This run uses the ASAP7 PDK with modified .lib files. The gates' delay, capacitance and power values were changed, so the results differ from those of the original ASAP7. The other PDK files (.lef, .gds, wire RC) are unchanged.

<file path="src/rtl/shift_right_seq.sv">
// Multi-cycle right shifter: one bit position per clock, logical or arithmetic fill.
// busy is high while shifting; done pulses for one cycle when shifted holds the result.
module shift_right_seq #(
  parameter int WIDTH     = 16,
  parameter int AMT_WIDTH = 12
) (
  input  logic                 clk,
  input  logic                 reset_n,
  input  logic                 start,
  input  logic                 arith,
  input  logic [WIDTH-1:0]     to_shift,
  input  logic [AMT_WIDTH-1:0] shift_bits,
  output logic [WIDTH-1:0]     shifted,
  output logic                 busy,
  output logic                 done
);

  localparam int CNT_W = $clog2(WIDTH + 1);

  typedef enum logic [1:0] {
    IDLE  = 2'd0,
    SHIFT = 2'd1,
    DONE  = 2'd2
  } state_t;

  state_t            state_q, state_d;
  logic [WIDTH-1:0]  data_q, data_d;
  logic [CNT_W-1:0]  count_q, count_d;
  logic              arith_q, arith_d;
  logic              busy_q, busy_d;
  logic              done_q, done_d;
  logic [CNT_W-1:0]  amt_clamped;
  logic              fill;
  logic              accept;

  // Amounts at or beyond the data width all behave like a full-width shift.
  always_comb begin
    amt_clamped = shift_bits[CNT_W-1:0];
    if (shift_bits >= AMT_WIDTH'(WIDTH)) begin
      amt_clamped = CNT_W'(WIDTH);
    end
  end

  assign fill   = arith_q & data_q[WIDTH-1];
  assign accept = start && ((state_q == IDLE) || (state_q == DONE));

  always_comb begin
    state_d = state_q;
    data_d  = data_q;
    count_d = count_q;
    arith_d = arith_q;
    unique case (state_q)
      IDLE, DONE: begin
        state_d = IDLE;
        if (accept) begin
          data_d  = to_shift;
          count_d = amt_clamped;
          arith_d = arith;
          state_d = (amt_clamped == '0) ? DONE : SHIFT;
        end
      end
      SHIFT: begin
        data_d  = {fill, data_q[WIDTH-1:1]};
        count_d = count_q - CNT_W'(1);
        if (count_q == CNT_W'(1)) begin
          state_d = DONE;
        end
      end
      default: state_d = IDLE;
    endcase
    busy_d = (state_d == SHIFT);
    done_d = (state_d == DONE);
  end

  always_ff @(posedge clk or negedge reset_n) begin
    if (!reset_n) begin
      state_q <= IDLE;
      data_q  <= '0;
      count_q <= '0;
      arith_q <= 1'b0;
      busy_q  <= 1'b0;
      done_q  <= 1'b0;
    end else begin
      state_q <= state_d;
      data_q  <= data_d;
      count_q <= count_d;
      arith_q <= arith_d;
      busy_q  <= busy_d;
      done_q  <= done_d;
    end
  end

  assign shifted = data_q;
  assign busy    = busy_q;
  assign done    = done_q;

endmodule
</file>
<file path="config.mk">
export PLATFORM = asap7
export DESIGN_NAME = shift_right_seq
export DESIGN_NICKNAME = d
export VERILOG_FILES = /design/src/rtl/shift_right_seq.sv
export SDC_FILE = /design/constraint.sdc
export NUM_CORES = 1
export LEC_CHECK = 0
export BC_NLDM_LIB_FILES = /design/modified/asap7sc7p5t_AO_RVT_FF_nldm_211120.lib /design/modified/asap7sc7p5t_INVBUF_RVT_FF_nldm_220122.lib /design/modified/asap7sc7p5t_OA_RVT_FF_nldm_211120.lib /design/modified/asap7sc7p5t_SIMPLE_RVT_FF_nldm_211120.lib /design/modified/asap7sc7p5t_SEQ_RVT_FF_nldm_220123.lib
export BUFFER_PORTS_ARGS = -buffer_cell BUFx4_ASAP7_75t_R
export CORE_MARGIN = 1.2
export CORE_UTILIZATION = 40
export CORNER = BC
export CTS_CLUSTER_SIZE = 30
export DETAILED_ROUTE_END_ITERATION = 12
export PLACE_DENSITY = 0.67
export REMOVE_ABC_BUFFERS = 1
export SETUP_SLACK_MARGIN = 20.0
export SLEW_MARGIN = 20
export SYNTH_ARGS = -nofsm -noshare
export SYNTH_HDL_FRONTEND = slang
export SYNTH_SLANG_ARGS = --single-unit
</file>
<file path="constraint.sdc">
# times in ps, capacitances in fF
create_clock -name clk -period 290 [get_ports clk]
set_input_delay 58 -clock clk [delete_from_list [all_inputs] [get_ports clk]]
set_output_delay 58 -clock clk [all_outputs]
set_load 5 [all_outputs]
</file>
<file path="asap7_excerpts/config.mk">
# From asap7/config.mk (excerpt)
# The design's config.mk overrides what is set with ?=.
export DONT_USE_CELLS          = *x1p*_ASAP7* *xp*_ASAP7*
export DONT_USE_CELLS          += SDF* ICG*
export MIN_ROUTING_LAYER       ?= M2
export MIN_CLK_ROUTING_LAYER   ?= M4
export MAX_ROUTING_LAYER       ?= M7
</file>
<file path="asap7_excerpts/tech.lef">
# From asap7/lef/asap7_tech_1x_201209.lef (excerpt)
LAYER M1
  TYPE ROUTING ;
  DIRECTION VERTICAL ;
  PITCH 0.036 ;
  WIDTH 0.018 ;
END M1
LAYER M2
  TYPE ROUTING ;
  DIRECTION HORIZONTAL ;
  WIDTH 0.018 ;
  PITCH 0.045 0.036 ;
END M2
LAYER M3
  TYPE ROUTING ;
  DIRECTION VERTICAL ;
  PITCH 0.036 ;
  WIDTH 0.018 ;
END M3
LAYER M4
  TYPE ROUTING ;
  DIRECTION HORIZONTAL ;
  PITCH 0.048 ;
  WIDTH 0.024 ;
END M4
LAYER M5
  TYPE ROUTING ;
  DIRECTION VERTICAL ;
  PITCH 0.048 ;
  WIDTH 0.024 ;
END M5
LAYER M6
  TYPE ROUTING ;
  DIRECTION HORIZONTAL ;
  PITCH 0.064 ;
  WIDTH 0.032 ;
END M6
LAYER M7
  TYPE ROUTING ;
  DIRECTION VERTICAL ;
  PITCH 0.064 ;
  WIDTH 0.032 ;
  TYPE ROUTING ;
  DIRECTION VERTICAL ;
END M7
# From asap7/lef/asap7sc7p5t_28_R_1x_220121a.lef (excerpt)
SITE asap7sc7p5t
  CLASS CORE ;
  SIZE 0.054 BY 0.270 ;
END asap7sc7p5t
</file>
<file path="asap7_excerpts/setRC.tcl">
# From asap7/setRC.tcl (excerpt)
# Resistance in kohm and capacitance in fF, per um of wire. Final timing uses extracted values instead.
set_layer_rc -layer M2 -resistance 4.62311E-02 -capacitance 1.84542E-01
set_layer_rc -layer M3 -resistance 3.63251E-02 -capacitance 1.53955E-01
set_layer_rc -layer M4 -resistance 2.03083E-02 -capacitance 1.89434E-01
set_layer_rc -layer M5 -resistance 1.93005E-02 -capacitance 1.71593E-01
set_layer_rc -layer M6 -resistance 1.18619E-02 -capacitance 1.76146E-01
set_layer_rc -layer M7 -resistance 1.25311E-02 -capacitance 1.47030E-01
set_wire_rc -signal -resistance 3.23151E-02 -capacitance 1.73323E-01
set_wire_rc -clock -resistance 5.13971E-02 -capacitance 1.44549E-01
</file>
<file path="asap7_excerpts/modified/cells.lib">
/* Modified .lib (not the original ASAP7 values) */
/* An excerpt, not the whole library; the values are the modified ones that the flow read. Cells:
   for some kinds of gate, the type with the most instances after synthesis of run 1. Some cells of
   the worst setup path after layout of run 1 are included. Some of that path's arcs have their
   delay table, with only the index points near the path's slews and loads. Further tables are
   examples, with their first few index points only. All files have the units and conditions of the
   first. Other cells, attributes and tables are omitted. */
/* /design/modified/asap7sc7p5t_AO_RVT_FF_nldm_211120.lib (modified) */
library (asap7sc7p5t_AO_RVT_FF_nldm_211120) {
  delay_model : table_lookup;
  capacitive_load_unit (1,ff);
  leakage_power_unit : "1pW";
  time_unit : "1ps";
  voltage_unit : "1V";
  nom_voltage : 0.77;
  lu_table_template (delay_template_7x7_x1) {
    variable_1 : input_net_transition;
    variable_2 : total_output_net_capacitance;
  }
  power_lut_template (power_template_7x7_x1) {
    variable_1 : input_transition_time;
    variable_2 : total_output_net_capacitance;
  }
  cell (AO21x1_ASAP7_75t_R) {
    area : 0.08748;
    leakage_power () {
      value : 71.3531;
    }
    pin (Y) {
      direction : output;
      function : "(A1 * A2) + (B)";
      timing () {
        related_pin : "A1";
        timing_sense : positive_unate;
        timing_type : combinational;
        cell_rise (delay_template_7x7_x1) {
          index_1 ("5, 10");
          index_2 ("0.72, 1.44, 2.88");
          values ( \
            "8.85996, 10.4944, 13.422", \
            "9.49082, 11.128, 14.0517" \
          );
        }
      }
      internal_power () {
        related_pin : "B";
        when : "(!A1 * !A2)";
        rise_power (power_template_7x7_x1) {
          index_1 ("5, 10, 20");
          index_2 ("0.72, 1.44, 2.88");
          values ( \
            "0.178125, 0.186505, 0.193772", \
            "0.169572, 0.176468, 0.18399", \
            "0.164564, 0.170815, 0.178759" \
          );
        }
      }
    }
    pin (A1) {
      direction : input;
      capacitance : 0.582808;
      rise_capacitance : 0.582808;
      fall_capacitance : 0.574901;
    }
    pin (A2) {
      direction : input;
      capacitance : 0.596123;
      rise_capacitance : 0.596123;
      fall_capacitance : 0.595961;
    }
    pin (B) {
      direction : input;
      capacitance : 0.596395;
      rise_capacitance : 0.589209;
      fall_capacitance : 0.596395;
    }
  }
}
/* /design/modified/asap7sc7p5t_INVBUF_RVT_FF_nldm_220122.lib (modified) */
library (asap7sc7p5t_INVBUF_RVT_FF_nldm_211120) {
  lu_table_template (delay_template_7x7_x1) {
    variable_1 : input_net_transition;
    variable_2 : total_output_net_capacitance;
  }
  power_lut_template (power_template_7x7_x1) {
    variable_1 : input_transition_time;
    variable_2 : total_output_net_capacitance;
  }
  cell (BUFx2_ASAP7_75t_R) {
    area : 0.0729;
    leakage_power () {
      value : 59.1454;
    }
    pin (Y) {
      direction : output;
      function : "A";
    }
    pin (A) {
      direction : input;
      capacitance : 0.392389;
      rise_capacitance : 0.392389;
      fall_capacitance : 0.39216;
    }
  }
  cell (BUFx4_ASAP7_75t_R) {
    area : 0.10206;
    pin (Y) {
      direction : output;
      function : "A";
      timing () {
        related_pin : "A";
        timing_sense : positive_unate;
        timing_type : combinational;
        cell_rise (delay_template_7x7_x1) {
          index_1 ("40, 80");
          index_2 ("2.88, 5.76, 11.52");
          values ( \
            "28.3441, 31.0855, 35.702", \
            "35.4708, 38.3654, 43.1099" \
          );
        }
      }
    }
    pin (A) {
      direction : input;
      capacitance : 0.395737;
      rise_capacitance : 0.395737;
      fall_capacitance : 0.395413;
    }
  }
  cell (INVx1_ASAP7_75t_R) {
    area : 0.04374;
    leakage_power () {
      value : 35.8778;
    }
    pin (Y) {
      direction : output;
      function : "!A";
      timing () {
        related_pin : "A";
        timing_sense : negative_unate;
        timing_type : combinational;
        cell_rise (delay_template_7x7_x1) {
          index_1 ("10, 20, 40");
          index_2 ("2.88, 5.76, 11.52, 23.04");
          values ( \
            "16.1129, 25.8404, 45.145, 83.6879", \
            "20.5751, 30.3077, 49.551, 88.0041", \
            "27.4441, 39.179, 58.7273, 97.3341" \
          );
        }
      }
      internal_power () {
        related_pin : "A";
        rise_power (power_template_7x7_x1) {
          index_1 ("5, 10");
          index_2 ("0.72, 1.44, 2.88");
          values ( \
            "0.160797, 0.165606, 0.169552", \
            "0.15482, 0.157715, 0.160644" \
          );
        }
      }
    }
    pin (A) {
      direction : input;
      capacitance : 0.587996;
      rise_capacitance : 0.587963;
      fall_capacitance : 0.587996;
    }
  }
}
/* /design/modified/asap7sc7p5t_OA_RVT_FF_nldm_211120.lib (modified) */
library (asap7sc7p5t_OA_RVT_FF_nldm_211120) {
  lu_table_template (delay_template_7x7_x1) {
    variable_1 : input_net_transition;
    variable_2 : total_output_net_capacitance;
  }
  cell (OA211x2_ASAP7_75t_R) {
    area : 0.11664;
    leakage_power () {
      value : 92.2908;
    }
    pin (Y) {
      direction : output;
      function : "(A1 * B * C) + (A2 * B * C)";
      timing () {
        related_pin : "A1";
        timing_sense : positive_unate;
        timing_type : combinational;
        cell_rise (delay_template_7x7_x1) {
          index_1 ("5, 10");
          index_2 ("1.44, 2.88, 5.76");
          values ( \
            "24.7795, 28.4717, 34.5697", \
            "26.5967, 30.1664, 36.2938" \
          );
        }
      }
    }
    pin (A1) {
      direction : input;
      capacitance : 0.535754;
      rise_capacitance : 0.531273;
      fall_capacitance : 0.535754;
    }
    pin (A2) {
      direction : input;
      capacitance : 0.564715;
      rise_capacitance : 0.564366;
      fall_capacitance : 0.564715;
    }
    pin (B) {
      direction : input;
      capacitance : 0.432647;
      rise_capacitance : 0.432647;
      fall_capacitance : 0.425988;
    }
    pin (C) {
      direction : input;
      capacitance : 0.442788;
      rise_capacitance : 0.442788;
      fall_capacitance : 0.434751;
    }
  }
}
/* /design/modified/asap7sc7p5t_SIMPLE_RVT_FF_nldm_211120.lib (modified) */
library (asap7sc7p5t_SIMPLE_RVT_FF_nldm_250407) {
  lu_table_template (delay_template_7x7) {
    variable_1 : input_net_transition;
    variable_2 : total_output_net_capacitance;
  }
  cell (AND3x1_ASAP7_75t_R) {
    area : 0.08748;
    cell_leakage_power : 68.3512;
    leakage_power () {
      value : 68.3512;
    }
    pin (Y) {
      direction : output;
      function : "(A * B * C)";
      timing () {
        related_pin : "A";
        timing_sense : positive_unate;
        timing_type : combinational;
        cell_rise (delay_template_7x7) {
          index_1 ("5, 10, 20");
          index_2 ("0.72, 1.44, 2.88");
          values ( \
            "14.5913, 16.9628, 21.0122", \
            "15.7546, 18.1128, 22.156", \
            "18.0604, 20.431, 24.4869" \
          );
        }
      }
    }
    pin (A) {
      direction : input;
      capacitance : 0.450792;
      rise_capacitance : 0.450171;
      fall_capacitance : 0.450792;
    }
    pin (B) {
      direction : input;
      capacitance : 0.422588;
      rise_capacitance : 0.422588;
      fall_capacitance : 0.41488;
    }
    pin (C) {
      direction : input;
      capacitance : 0.445338;
      rise_capacitance : 0.445338;
      fall_capacitance : 0.4371;
    }
  }
  cell (NAND2x1_ASAP7_75t_R) {
    area : 0.08748;
    cell_leakage_power : 62.7996;
    leakage_power () {
      value : 62.7996;
    }
    pin (Y) {
      direction : output;
      function : "(!A) + (!B)";
      timing () {
        related_pin : "A";
        timing_sense : negative_unate;
        timing_type : combinational;
        cell_rise (delay_template_7x7) {
          index_1 ("5, 10");
          index_2 ("0.72, 1.44");
          values ( \
            "8.14269, 10.2451", \
            "9.86368, 11.9786" \
          );
        }
      }
    }
    pin (A) {
      direction : input;
      capacitance : 0.884764;
      rise_capacitance : 0.884764;
      fall_capacitance : 0.857154;
    }
    pin (B) {
      direction : input;
      capacitance : 0.886051;
      rise_capacitance : 0.884731;
      fall_capacitance : 0.886051;
    }
  }
  cell (NOR2x1_ASAP7_75t_R) {
    area : 0.08748;
    cell_leakage_power : 38.5332;
    leakage_power () {
      value : 38.5332;
    }
    pin (Y) {
      direction : output;
      function : "(!A * !B)";
      timing () {
        related_pin : "A";
        timing_sense : negative_unate;
        timing_type : combinational;
        cell_rise (delay_template_7x7) {
          index_1 ("5, 10, 20");
          index_2 ("0.72, 1.44");
          values ( \
            "5.21697, 6.66946", \
            "6.15405, 7.6529", \
            "7.36131, 9.14835" \
          );
        }
      }
    }
    pin (A) {
      direction : input;
      capacitance : 1.07855;
      rise_capacitance : 1.04222;
      fall_capacitance : 1.07855;
    }
    pin (B) {
      direction : input;
      capacitance : 1.09315;
      rise_capacitance : 1.09315;
      fall_capacitance : 1.09121;
    }
  }
  cell (OR4x1_ASAP7_75t_R) {
    area : 0.10206;
    cell_leakage_power : 53.2663;
    leakage_power () {
      value : 53.2663;
    }
    pin (Y) {
      direction : output;
      function : "(A) + (B) + (C) + (D)";
      timing () {
        related_pin : "A";
        timing_sense : positive_unate;
        timing_type : combinational;
        cell_rise (delay_template_7x7) {
          index_1 ("5, 10, 20");
          index_2 ("0.72, 1.44, 2.88");
          values ( \
            "9.16288, 11.0548, 14.6029", \
            "10.4721, 12.3663, 15.9247", \
            "12.2768, 14.2087, 17.7975" \
          );
        }
      }
    }
    pin (A) {
      direction : input;
      capacitance : 0.545252;
      rise_capacitance : 0.545252;
      fall_capacitance : 0.543965;
    }
    pin (B) {
      direction : input;
      capacitance : 0.509325;
      rise_capacitance : 0.49978;
      fall_capacitance : 0.509325;
    }
    pin (C) {
      direction : input;
      capacitance : 0.508237;
      rise_capacitance : 0.497723;
      fall_capacitance : 0.508237;
    }
    pin (D) {
      direction : input;
      capacitance : 0.523268;
      rise_capacitance : 0.511836;
      fall_capacitance : 0.523268;
    }
  }
  cell (TIEHIx1_ASAP7_75t_R) {
    area : 0.04374;
    cell_leakage_power : 1.06376;
    leakage_power () {
      value : 1.06376;
    }
    pin (H) {
      direction : output;
      function : "1";
    }
  }
  cell (XNOR2x2_ASAP7_75t_R) {
    area : 0.16038;
    cell_leakage_power : 103.425;
    leakage_power () {
      value : 103.425;
    }
    pin (Y) {
      direction : output;
      function : "(A * B) + (!A * !B)";
      timing () {
        related_pin : "A";
        timing_sense : non_unate;
        timing_type : combinational;
        cell_rise (delay_template_7x7) {
          index_1 ("5, 10");
          index_2 ("1.44, 2.88");
          values ( \
            "17.8324, 19.7823", \
            "18.826, 20.7806" \
          );
        }
      }
    }
    pin (A) {
      direction : input;
      capacitance : 0.930726;
      rise_capacitance : 0.925214;
      fall_capacitance : 0.930726;
    }
    pin (B) {
      direction : input;
      capacitance : 0.872332;
      rise_capacitance : 0.872332;
      fall_capacitance : 0.789667;
    }
  }
}
/* /design/modified/asap7sc7p5t_SEQ_RVT_FF_nldm_220123.lib (modified) */
library (asap7sc7p5t_SEQ_RVT_FF_nldm_220123) {
  lu_table_template (delay_template_7x7) {
    variable_1 : input_net_transition;
    variable_2 : total_output_net_capacitance;
  }
  power_lut_template (passive_power_template_7x1) {
    variable_1 : input_transition_time;
  }
  cell (DFFASRHQNx1_ASAP7_75t_R) {
    area : 0.37908;
    leakage_power () {
      value : 139.19;
    }
    pin (QN) {
      direction : output;
      function : "IQN";
      timing () {
        related_pin : "CLK";
        timing_sense : non_unate;
        timing_type : rising_edge;
        cell_fall (delay_template_7x7) {
          index_1 ("10, 20, 40");
          index_2 ("2.88, 5.76");
          values ( \
            "56.9875, 68.3514", \
            "60.2969, 71.6614", \
            "65.1793, 76.553" \
          );
        }
      }
    }
    pin (CLK) {
      direction : input;
      capacitance : 0.362269;
      rise_capacitance : 0.362269;
      fall_capacitance : 0.36213;
      internal_power () {
        when : "(!D * !RESETN * !SETN * !QN)";
        rise_power (passive_power_template_7x1) {
          index_1 ("5, 10, 20");
          values ( \
            "0.49506, 0.487897, 0.480959" \
          );
        }
      }
    }
    pin (D) {
      direction : input;
      capacitance : 0.448869;
      rise_capacitance : 0.448869;
      fall_capacitance : 0.446768;
    }
    pin (RESETN) {
      direction : input;
      capacitance : 0.578094;
      rise_capacitance : 0.578094;
      fall_capacitance : 0.576218;
    }
    pin (SETN) {
      direction : input;
      capacitance : 0.838411;
      rise_capacitance : 0.836719;
      fall_capacitance : 0.838411;
    }
    ff (IQN,IQNN) {
      clear : "!SETN";
      clocked_on : "CLK";
      next_state : "!D";
      preset : "!RESETN";
    }
  }
}
</file>
(results with the modified .lib)
-- Word-level counts from Yosys, hierarchy flattened
Cells that the tools add are included.
- register bits: 26
- bits of input ports: 32
- output and inout port bits: 18
- logic and storage cells: 32
- $add $sub $neg: 1
- order comparisons: 1
- equal/unequal tests: 6
- multiplexer cells: 9
- bitwise gates (word level): 1
- reduce and logical (&&, ||, !) cells: 8
- operators by type and width (kind ; number):
    $pmux W16 S2 ; 1
    $mux W16 ; 1
    $ge A12 B5 Y1 const B ; 1
    $mux W5 ; 2
    $pmux W5 S2 ; 1
    $mux W2 ; 3
    $eq A5 B1 Y1 const B ; 1
    $logic_not A5 Y1 ; 1
    $sub A5 B1 Y5 const B ; 1
    $eq A2 B1 Y1 const B ; 2
    $eq A2 B2 Y1 const B ; 2
    $pmux W2 S2 ; 1
    $reduce_and A2 Y1 ; 2
    $logic_not A2 Y1 ; 1
    $ne A2 B2 Y1 const B ; 1
    $reduce_bool A2 Y1 ; 1
    $reduce_or A2 Y1 ; 1
    $and A1 B1 Y1 ; 1
    $logic_and A1 B1 Y1 ; 1
    $logic_or A1 B1 Y1 ; 1

-- Logic depth before layout (Yosys ltp)
Gate-level depths: netlist of run 1.
- depth after elaboration: 7
- mapped depth: 5
- depth with buffers taken out: 4

-- Least setup slack after synthesis of run 1
Ideal clock, no wire load.
- path type: register -> output
- start point: register, netlist name state_q[0]
- end point: output port busy
- arrival time: 116.6 ps
- required time: 232.0 ps
- setup slack: 115.4 ps
- cell stages (with the launch flop): 4
- path buffers: 2
- cells stage by stage: DFFASRHQNx1 INVx1 BUFx3 BUFx2
- RTL lines (item ; RTL line ; text):
    end, declared ; 14 ; output logic busy,

-- Cells and area after synthesis of run 1, for the excerpt's cell types
- instances and area (library cell ; number ; area (µm²)):
    INVx1 ; 25 ; 1.094
    DFFASRHQNx1 ; 24 ; 9.098
    AO21x1 ; 20 ; 1.750
    AND3x1 ; 5 ; 0.437
    BUFx2 ; 5 ; 0.364
    NAND2x1 ; 4 ; 0.350
    OA211x2 ; 2 ; 0.233
    OR4x1 ; 2 ; 0.204
    XNOR2x2 ; 1 ; 0.160
    NOR2x1 ; 1 ; 0.087
    TIEHIx1 ; 1 ; 0.044
    types not in the excerpt (14) ; 36 ; 3.980
    total ; 126 ; 17.802

-- Worst setup path after layout of run 1, arc by arc
Extracted parasitics: loads include the wires, and delays are computed at the effective capacitance, not at the whole load.
- path type: register -> output
- clock arrival at the launching flip-flop: 34.4 ps
- arcs (library cell ; arc ; edges ; input wire delay (ps) ; input transition (ps) ; fanout ; output load (fF) ; arc delay (ps) ; output arrival (ps)):
    DFFASRHQNx1 ; CLK to QN ; rise to fall ; 0.0 ; 26.8 ; 6 ; 3.91 ; 65.8 ; 100.2
    INVx1 ; A to Y ; fall to rise ; 0.3 ; 39.1 ; 10 ; 6.28 ; 40.2 ; 140.6
    BUFx4 ; A to Y ; rise to rise ; 1.0 ; 57.6 ; 1 ; 5.46 ; 33.7 ; 175.3
- arrival time: 176.0 ps
- required time: 232.0 ps
- setup slack: 56.0 ps

(results with the modified .lib)
==> flow_summary.ini, run 1 <==
[grt]
grt_max_degree = 25
grt_pass1_wl_um = 662
grt_pass1_vias = 1419
track_usage_pct = 6.446
grt_overflow = 0

[placement]
place.gp.congestion = 0.5012
place_area_sq_um = 24.70
place_ws_ps = 96.23
dpl.hpwl_um = 318.1
place_inst = 240
numPortBuffers = 49

[critical_path]
ff2ff_setup_slack_ps = 102
endpoint_kind = output pin
crit_arrival_ps = 176
cp.buffers_inverters = 2
slowest_stage = DFFASRHQNx1
cpPeakStageDelay_ps = 66
crit_path_max_fanout = 10
cp_top_family = buffers and inverters
worstSetupPathType = flop to output pin
cp.required_ps = 232
crit_chain = INVx1 -> BUFx4
start_kind = flop

[drt]
top_layer = M5
wirelength_um = 419
wl_m3_um = 195
vias_per_cell = 6.074
routed-wl-m4_um = 41
m2_length_um = 158
drt_iter0_drc = 31
detail_route.wl_per_cell_um = 1.717
final_antenna_net_count = 0
drc = 0
dr.pass1.iters = 4
route.vias.total = 1482

[final_layout]
area_growth_syn_to_layout_pct = 40.38
fin_area_sq_um = 24.99
diodes = 0
drive_above_1_share_pct = 33.67
fin_util_pct = 58.54
final_nets = 229
fin_cells = 244

[yosys]
yosysWarnings = 1
yosysSeqAreaShare_pct = 51.11
yosys_register_bits = 24
yosysMostFrequentCell = INVx1
yosysTopAreaCell = DFFASRHQNx1
synth.top_cell.area_share_pct = 51.11
netlist_area_sq_um = 17.80
synthCells = 126
avgSynthCellArea_sq_um = 0.1413
async_reset_ff_share_pct = 100.0
synth_flop_cell = DFFASRHQNx1
ys_types = 25
synth_area_leaders = DFFASRHQNx1 51%, AO32x1 12%, AO21x1 9.8%, INVx1 6.1%, AND3x1 2.5%
yosys-top-cells-count = 25 x INVx1, 24 x DFFASRHQNx1, 20 x AO21x1

[pwr]
p_int_uw = 569.2
seq_power_share_pct = 39.8
p_per_area_mw_per_mm2 = 33690
power_frac_clock_pct = 5.4
swShare_pct = 32.39
p_switching_uw = 272.7
finalPower_uw = 841.9
vdd_drop_max_uv = 4669
leakagePower_nw = 9.031
comb_power_share_pct = 54.8

[timing]
worst_slew_pin_slew_ps = 65.98
clock_skew_ps = 3.160
rsz0062_at_grt = no
setup_viol = 0
layout_setup_ws_ps = 55.95
relSlewSlack_pct = 79.38
max_freq_mhz = 4273
period_share_pct = 80.71
drv_slew = 0
fin_hold_ws_ps = 18.16
finalHoldViolCount = 0
min_period_ps = 234.0
fin_setup_tns_ps = 0

[clock_tree]
postCtsHoldBufs = 0
clock_path_buffers = 2
root_buffer = BUFx2
clk_pin_slew_worst_paths_ps = 27
worstSkewPairLatency_ps = 34
cts_htree_levels = 1
cts_tree = done
numClockSinks = 24
postCtsSetupRepairBufs = 0
cts_resized = 0
cts_buffers = 3

[floorplan]
fp.dieW_um = 9.071
io_pins = 50
initial_core_util_pct = 41.70
fp.coreArea_sq_um = 42.69
die-area_sq_um = 82.28
die_y_um = 9.071
row_count = 24

[min_path]
hold_class = primary input to asynchronous set/reset pin

[outcome]
status = completed

[flow_run]
cap_violations = 0
area by class of cell:
class | instances | area (sq um)
Fill cell | 258 | 17.70
Multi-Input combinational cell | 67 | 6.823
Timing Repair Buffer | 51 | 5.176
Clock buffer | 3 | 0.2187
Inverter | 26 | 1.152
Clock inverter | 1 | 0.07290
Sequential cell | 24 | 9.098
Tap cell | 48 | 1.400
Tie cell | 24 | 1.050
power groups by stage:
stage	Sequential, mW	Combinational, mW	Clock [mW]
finish	0.335	0.461	0.0458
global route	0.338	0.481	0.0504
CTS	0.335	0.463	0.0463
detailed placement	0.341	0.462	0
global placement	0.340	0.458	0
floorplan	0.339	0.351	0
worst paths after layout:
kind	start	endpoint	cells past startpoint
min in group clk	to_shift[15]	shifted[15]	2
worst min register to register	shifted[0]	shifted[0]	2
worst max register to register	state_q[0]	count_q[2]	4
worst min-delay path	reset_n	shifted[1]	1
max in group asynchronous	reset_n	count_q[4]	1
worst max-delay path	state_q[0]	busy	2
cells in the final DEF, fill, tap and decap left out:
cell | netlist | layout
AND3x1 | 5 | 5
OR5x1 | 1 | 1
NOR2x1 | 1 | 1
AO21x1 | 20 | 20
OR3x1 | 1 | 1
INVx2 | 1 | 1
BUFx3 | 1 | 2
OR2x2 | 1 | 1
AO32x1 | 18 | 18
AOI21x1 | 1 | 1
INVx3 | 0 | 1
AO222x2 | 1 | 1
INVx1 | 25 | 25
OR4x1 | 2 | 2
OA211x2 | 2 | 2
AND4x1 | 2 | 2
DFFASRHQNx1 | 24 | 24
OA21x2 | 1 | 1
NAND2x1 | 4 | 4
BUFx2 | 5 | 3
TIEHIx1 | 1 | 24
OAI21x1 | 1 | 1
XNOR2x2 | 1 | 1
BUFx4 | 0 | 49
AO221x1 | 1 | 1
AND2x2 | 4 | 4
metal layers:
layer  vias up  global-route usage (%)
M1         563                       -
M2         800                   13.92
M3          92                   12.56
M4          27                   2.518
M5           0                   2.412
M6           0                       0
M7           -                       0
sequential cells by signal (all words and copies together) (netlist names):
signal,cells
arith_q,1
done,1
count_q,5
shifted,16
state_q,1
kinds of logic (layout without fill, tap and decap cells):
kind of cell	after synthesis	after routing	synth area share, %
flops	24	24	51.11
simple gates	21	21	10.81
buf+inv	34	81	10.32
compound gates	45	45	26.62
xor+xnor	1	1	0.9009
other cells	1	24	0.2457
Note: power is estimated with default switching activity, not from simulation.
==> run 2: changes to the inputs <==
PLACE_DENSITY = 0.69   (was 0.67)
clock period = 200 ps   (was 290 ps; I/O delays follow)
(results with the modified .lib)
==> run 2 against run 1 <==
Global-route usage is 0.24 points lower. Sequential power increased by 44%. Register-to-register slack got worse by 72 ps. Worst setup slack worse by 27 ps. Wire length fell by 2.6%. Cell count rose by 1.2%. Clock skew decreased by 0.58 ps. First-iteration DRC count up 3.2%. Core utilization rose by 0.65 points. Critical path depth is the same. Non-clock buffer count up 3. Critical path type unchanged.
==> flow_summary.ini, run 2 (same netlist as run 1, synthesis figures left out) <==
[critical_path]
r2r_start = state_q[0]
slowest_stage = DFFASRHQNx1
cp.buffers_inverters = 2
crit_chain = INVx2 -> BUFx4
endpoint_kind = output pin
crit_arrival_ps = 131
cpPeakStageDelay_ps = 55
cp.required_ps = 160
worstSetupPathType = flop to output pin
cp_top_family = flip-flops
crit_path_max_fanout = 5
start_kind = flop
startpoint = state_q[0]

[timing]
rsz0062_at_grt = no
worst_slew_pin_slew_ps = 41.24
fin_setup_tns_ps = 0
max_freq_mhz = 5848
relSlewSlack_pct = 87.11
period_share_pct = 85.50
clock_skew_ps = 2.577
setup_viol = 0
drv_slew = 0
finalHoldViolCount = 0
min_period_ps = 171.0

[final_layout]
mostFrequentLayoutCells = 49 x BUFx4, 24 x INVx1, 24 x DFFASRHQNx1, 24 x TIEHIx1, 20 x AO21x1
diodes = 0
area_growth_syn_to_layout_pct = 41.93
seq_area_sq_um = 9.098
fin_cells = 247
drive_above_1_share_pct = 35.18
fillers = 251
largest_reg_flops = 16
fin_util_pct = 59.19
multiInputGateArea_sq_um = 6.823
final_common_cell = BUFx4
final_nets = 232

[floorplan]
die-area_sq_um = 82.28
initial_core_util_pct = 41.70
die_y_um = 9.071
fp.dieW_um = 9.071
io_pins = 50
row_count = 24
fp.coreArea_sq_um = 42.69

[flow_run]
cap_violations = 0

[placement]
place_inst = 242
dpl.hpwl_um = 320
numPortBuffers = 49
place.gp.congestion = 0.5064

[drt]
wirelength_um = 408
final_antenna_net_count = 0
drc = 0
dr.pass1.iters = 2
detail_route.wl_per_cell_um = 1.652
wl_m3_um = 182
drt_iter0_drc = 32
m2_length_um = 161
vias_per_cell = 6.085
route.vias.total = 1503
routed-wl-m4_um = 54

[clock_tree]
cts_buffers = 3
clock_path_buffers = 2
cts_tree = done
worstSkewPairLatency_ps = 33
root_buffer = BUFx2
numClockSinks = 24
cts_htree_levels = 1
clk_pin_slew_worst_paths_ps = 25

[pwr]
vdd_drop_max_uv = 6965
leakagePower_nw = 9.228
p_per_area_mw_per_mm2 = 48500

[outcome]
status = completed

[grt]
grt_pass1_wl_um = 656
grt_overflow = 0
grt_use_m3_pct = 13.00
track_usage_pct = 6.209
grt_max_degree = 25
busiest_layer = M2
grt_pass1_vias = 1443
use_m2_pct = 13.08
use_m4_pct = 2.775

[min_path]
hold_class = primary input to asynchronous set/reset pin
[run 2: changes by cell type in the layout (fill, tap and decap cells not counted), sizes merged]
cell / before / now
BUF: 54 / 57
[run 2: worst register-to-register path, stage by stage (launching register included)]
cell and delay, ps:
DFFASRHQNx1 55, BUFx3 20, NAND2x1 10, OA21x2 31
BUFx3 25, AO21x1 14
[run 2: final cells by class]
class | instances | share of cell area (%)
tie cells | 24 | 4.155
clock inverters | 1 | 0.2885
well taps | 48 | 5.540
repair buffers | 54 | 21.52
flip-flops and latches | 24 | 36.01
clock buffers | 3 | 0.8656
inverters | 26 | 4.616
multi-input cells | 67 | 27.01
[run 2: per-layer routing]
metal,up-vias,part of all wire (%)
M1,569,-
M2,808,39
M3,112,45
M4,14,13
M5,0,2.2
M6,0,0
M7,-,0
[run 2: what timing repair did]
action                                  in CTS  in global routing
setup buffers                                1                  0
endpoints found under the setup margin       1                  1
hold buffers                                 0                  0
gates resized for setup                      0                  1
[run 2: final timing paths]
kind / endpoint / slack, ps / cells after the start
setup / recovery: busy / 29 / 2
hold / removal: shifted[6] / 3 / 1
setup reg to reg: shifted[4] / 30 / 5
hold reg to reg: shifted[0] / 51 / 2
max in group asynchronous: count_q[4] / 183 / 1
min in group clk: shifted[15] / 17 / 2
[run 2: per-stage QoR]
stage	setup slack, ps	hold slack (ps)	power (mW)	cell area, sq um
2_1_floorplan	-9.844	20.05	1.000	18.12
3_3_place_gp	31.94	45.98	1.163	24.87
3_5_place_dp	31.09	45.99	1.167	24.87
4_1_cts	22.06	2.913	1.231	25.25
5_1_grt	23.00	1.306	1.268	25.27
6_report	28.99	3.238	1.226	25.27
[run 2: where the power goes]
part	switching [mW]	internal [mW]
Clock	0.0442	0.0202
Sequential	0.0354	0.446
Combinational	0.312	0.367
==> run 3: changes to the inputs <==
--- a/config.mk
+++ b/config.mk
@@ -7,9 +7,9 @@
 export LEC_CHECK = 0
 export BC_NLDM_LIB_FILES = /design/modified/asap7sc7p5t_AO_RVT_FF_nldm_211120.lib /design/modified/asap7sc7p5t_INVBUF_RVT_FF_nldm_220122.lib /design/modified/asap7sc7p5t_OA_RVT_FF_nldm_211120.lib /design/modified/asap7sc7p5t_SIMPLE_RVT_FF_nldm_211120.lib /design/modified/asap7sc7p5t_SEQ_RVT_FF_nldm_220123.lib
-export BUFFER_PORTS_ARGS = -buffer_cell BUFx4_ASAP7_75t_R
+export BUFFER_PORTS_ARGS = -buffer_cell BUFx3_ASAP7_75t_R
 export CORE_MARGIN = 1.2
 export CORE_UTILIZATION = 40
 export CORNER = BC
-export CTS_CLUSTER_SIZE = 30
+export CTS_CLUSTER_SIZE = 10
 export DETAILED_ROUTE_END_ITERATION = 12
 export PLACE_DENSITY = 0.69
==> constraint.sdc (replaced) <==
# times in ps, capacitances in fF
create_clock -name clk -period 200 [get_ports clk]
set_input_delay 40 -clock clk [delete_from_list [all_inputs] [get_ports clk]]
set_output_delay 40 -clock clk [all_outputs]
set_load 0.5 [all_outputs]
(results with the modified .lib)
==> run 3 against run 2 <==
First-iteration DRC count is 66% higher. Worst setup slack got worse by 2.7 ps. Non-clock buffer count rose by 6. Fmax is 1.6% lower. Clock power grew 8.5%. Global-route usage about the same. Via count is 0.13% higher. Critical path type unchanged. Largest cell class unchanged. Highest routed layer unchanged.
==> flow_summary.ini, run 3 (same netlist as run 1, synthesis figures left out) <==
[critical_path]
slowest_stage = DFFASRHQNx1
cpPeakStageDelay_ps = 56
crit_arrival_ps = 134
crit_chain = INVx2 -> BUFx6f -> BUFx3
crit_path_max_fanout = 11
endpoint_kind = output pin
worstSetupPathType = flop to output pin
cp.required_ps = 160
start_kind = flop

[min_path]
hold_class = primary input to asynchronous set/reset pin

[timing]
worst_slew_pin_slew_ps = 43.17
period_share_pct = 86.87
relSlewSlack_pct = 86.51
rsz0062_at_grt = no
drv_slew = 0
clock_skew_ps = 2.845
max_freq_mhz = 5756
setup_viol = 0
fin_setup_tns_ps = 0
fin_hold_ws_ps = 1.396
min_period_ps = 173.7
finalHoldViolCount = 0
layout_setup_ws_ps = 26.25

[grt]
grt_overflow = 0
grt_pass1_wl_um = 653
grt_pass1_vias = 1435
track_usage_pct = 6.244
grt_max_degree = 25

[pwr]
p_per_area_mw_per_mm2 = 45430
finalPower_mw = 1.144
leakagePower_nw = 9.332
vdd_drop_max_uv = 6221

[drt]
routed-wl-m4_um = 57
vias_per_cell = 5.949
route.vias.total = 1505
final_antenna_net_count = 0
detail_route.wl_per_cell_um = 1.644
m2_length_um = 156
wirelength_um = 416
wl_m3_um = 192
drt_iter0_drc = 53
drc = 0
dr.pass1.iters = 3

[placement]
dpl.hpwl_um = 318.3
place_inst = 242
numPortBuffers = 49
place_ws_ps = 35.70
place_area_sq_um = 24.16
place.gp.congestion = 0.5075

[floorplan]
fp.dieW_um = 9.071
fp.coreArea_sq_um = 42.69
die_y_um = 9.071
io_pins = 50
row_count = 24
die-area_sq_um = 82.28
initial_core_util_pct = 41.70

[final_layout]
fin_cells = 253
final_common_cell = BUFx3
fin_util_pct = 58.98
largest_reg_flops = 16
diodes = 0
drive_above_1_share_pct = 37.07
fillers = 226
final_nets = 238
area_growth_syn_to_layout_pct = 41.44
mostFrequentLayoutCells = 59 x BUFx3, 24 x INVx1, 24 x DFFASRHQNx1, 24 x TIEHIx1, 20 x AO21x1
fin_area_sq_um = 25.18

[clock_tree]
worstSkewPairLatency_ps = 33
cts_htree_levels = 1
cts_tree = done
cts_buffers = 3
root_buffer = BUFx2
clock_path_buffers = 2
clk_pin_slew_worst_paths_ps = 25
numClockSinks = 24
postCtsHoldBufs = 0

[flow_run]
cap_violations = 0

[outcome]
status = completed
[run 3: cell types whose count changed in the layout (fill, tap and decap cells not counted), sizes merged]
cell / change
BUF: +7
INV: -1
[run 3: critical path, delay by kind of cell, from the launching register on]
family / cells / cell delay [ps]
flops: 1 / 56
buf+inv: 3 / 43
[run 3: area by class of cell]
class | instances | area (sq um) | share of cell area, %
timing repair buffer | 60 | 5.307 | 21.08
multi-input combinational | 67 | 6.823 | 27.10
inverter | 26 | 1.166 | 4.632
clock buffer | 4 | 0.3353 | 1.332
tie | 24 | 1.050 | 4.169
sequential | 24 | 9.098 | 36.13
tap | 48 | 1.400 | 5.559
[run 3: path summary, 6_finish.rpt]
kind                         startpoint           to  slack [ps]  depth (start not counted)
max in group asynchronous       reset_n   count_q[0]         187                          1
hold / removal                  reset_n   shifted[6]           1                          1
setup reg to reg             state_q[0]   shifted[9]          30                          5
hold reg to reg              shifted[0]   shifted[0]          52                          2
setup / recovery             state_q[0]         busy          26                          3
min in group clk           to_shift[15]  shifted[15]          11                          2
[run 3: report_power, final]
group / internal, mW / total (mW) / switching (mW)
clock network: 0.0275 / 0.0699 / 0.0424
logic: 0.371 / 0.590 / 0.219
registers: 0.446 / 0.484 / 0.0377
total: 0.845 / 1.14 / 0.299
[run 3: what timing repair did]
| action | in CTS | in global routing |
|---|---|---|
| setup buffers | 1 | 6 |
| resized for setup | 3 | 0 |
| gates cloned | 0 | 0 |
| setup endpoints to repair | 1 | 1 |
[run 3: layer usage]
layer,up-vias,global-route usage (%),share of wire [%]
M1,581,-,-
M2,811,13.62,38
M3,99,12.24,46
M4,14,3.186,14
M5,0,1.340,2.2
M6,0,0,0
M7,-,0,0
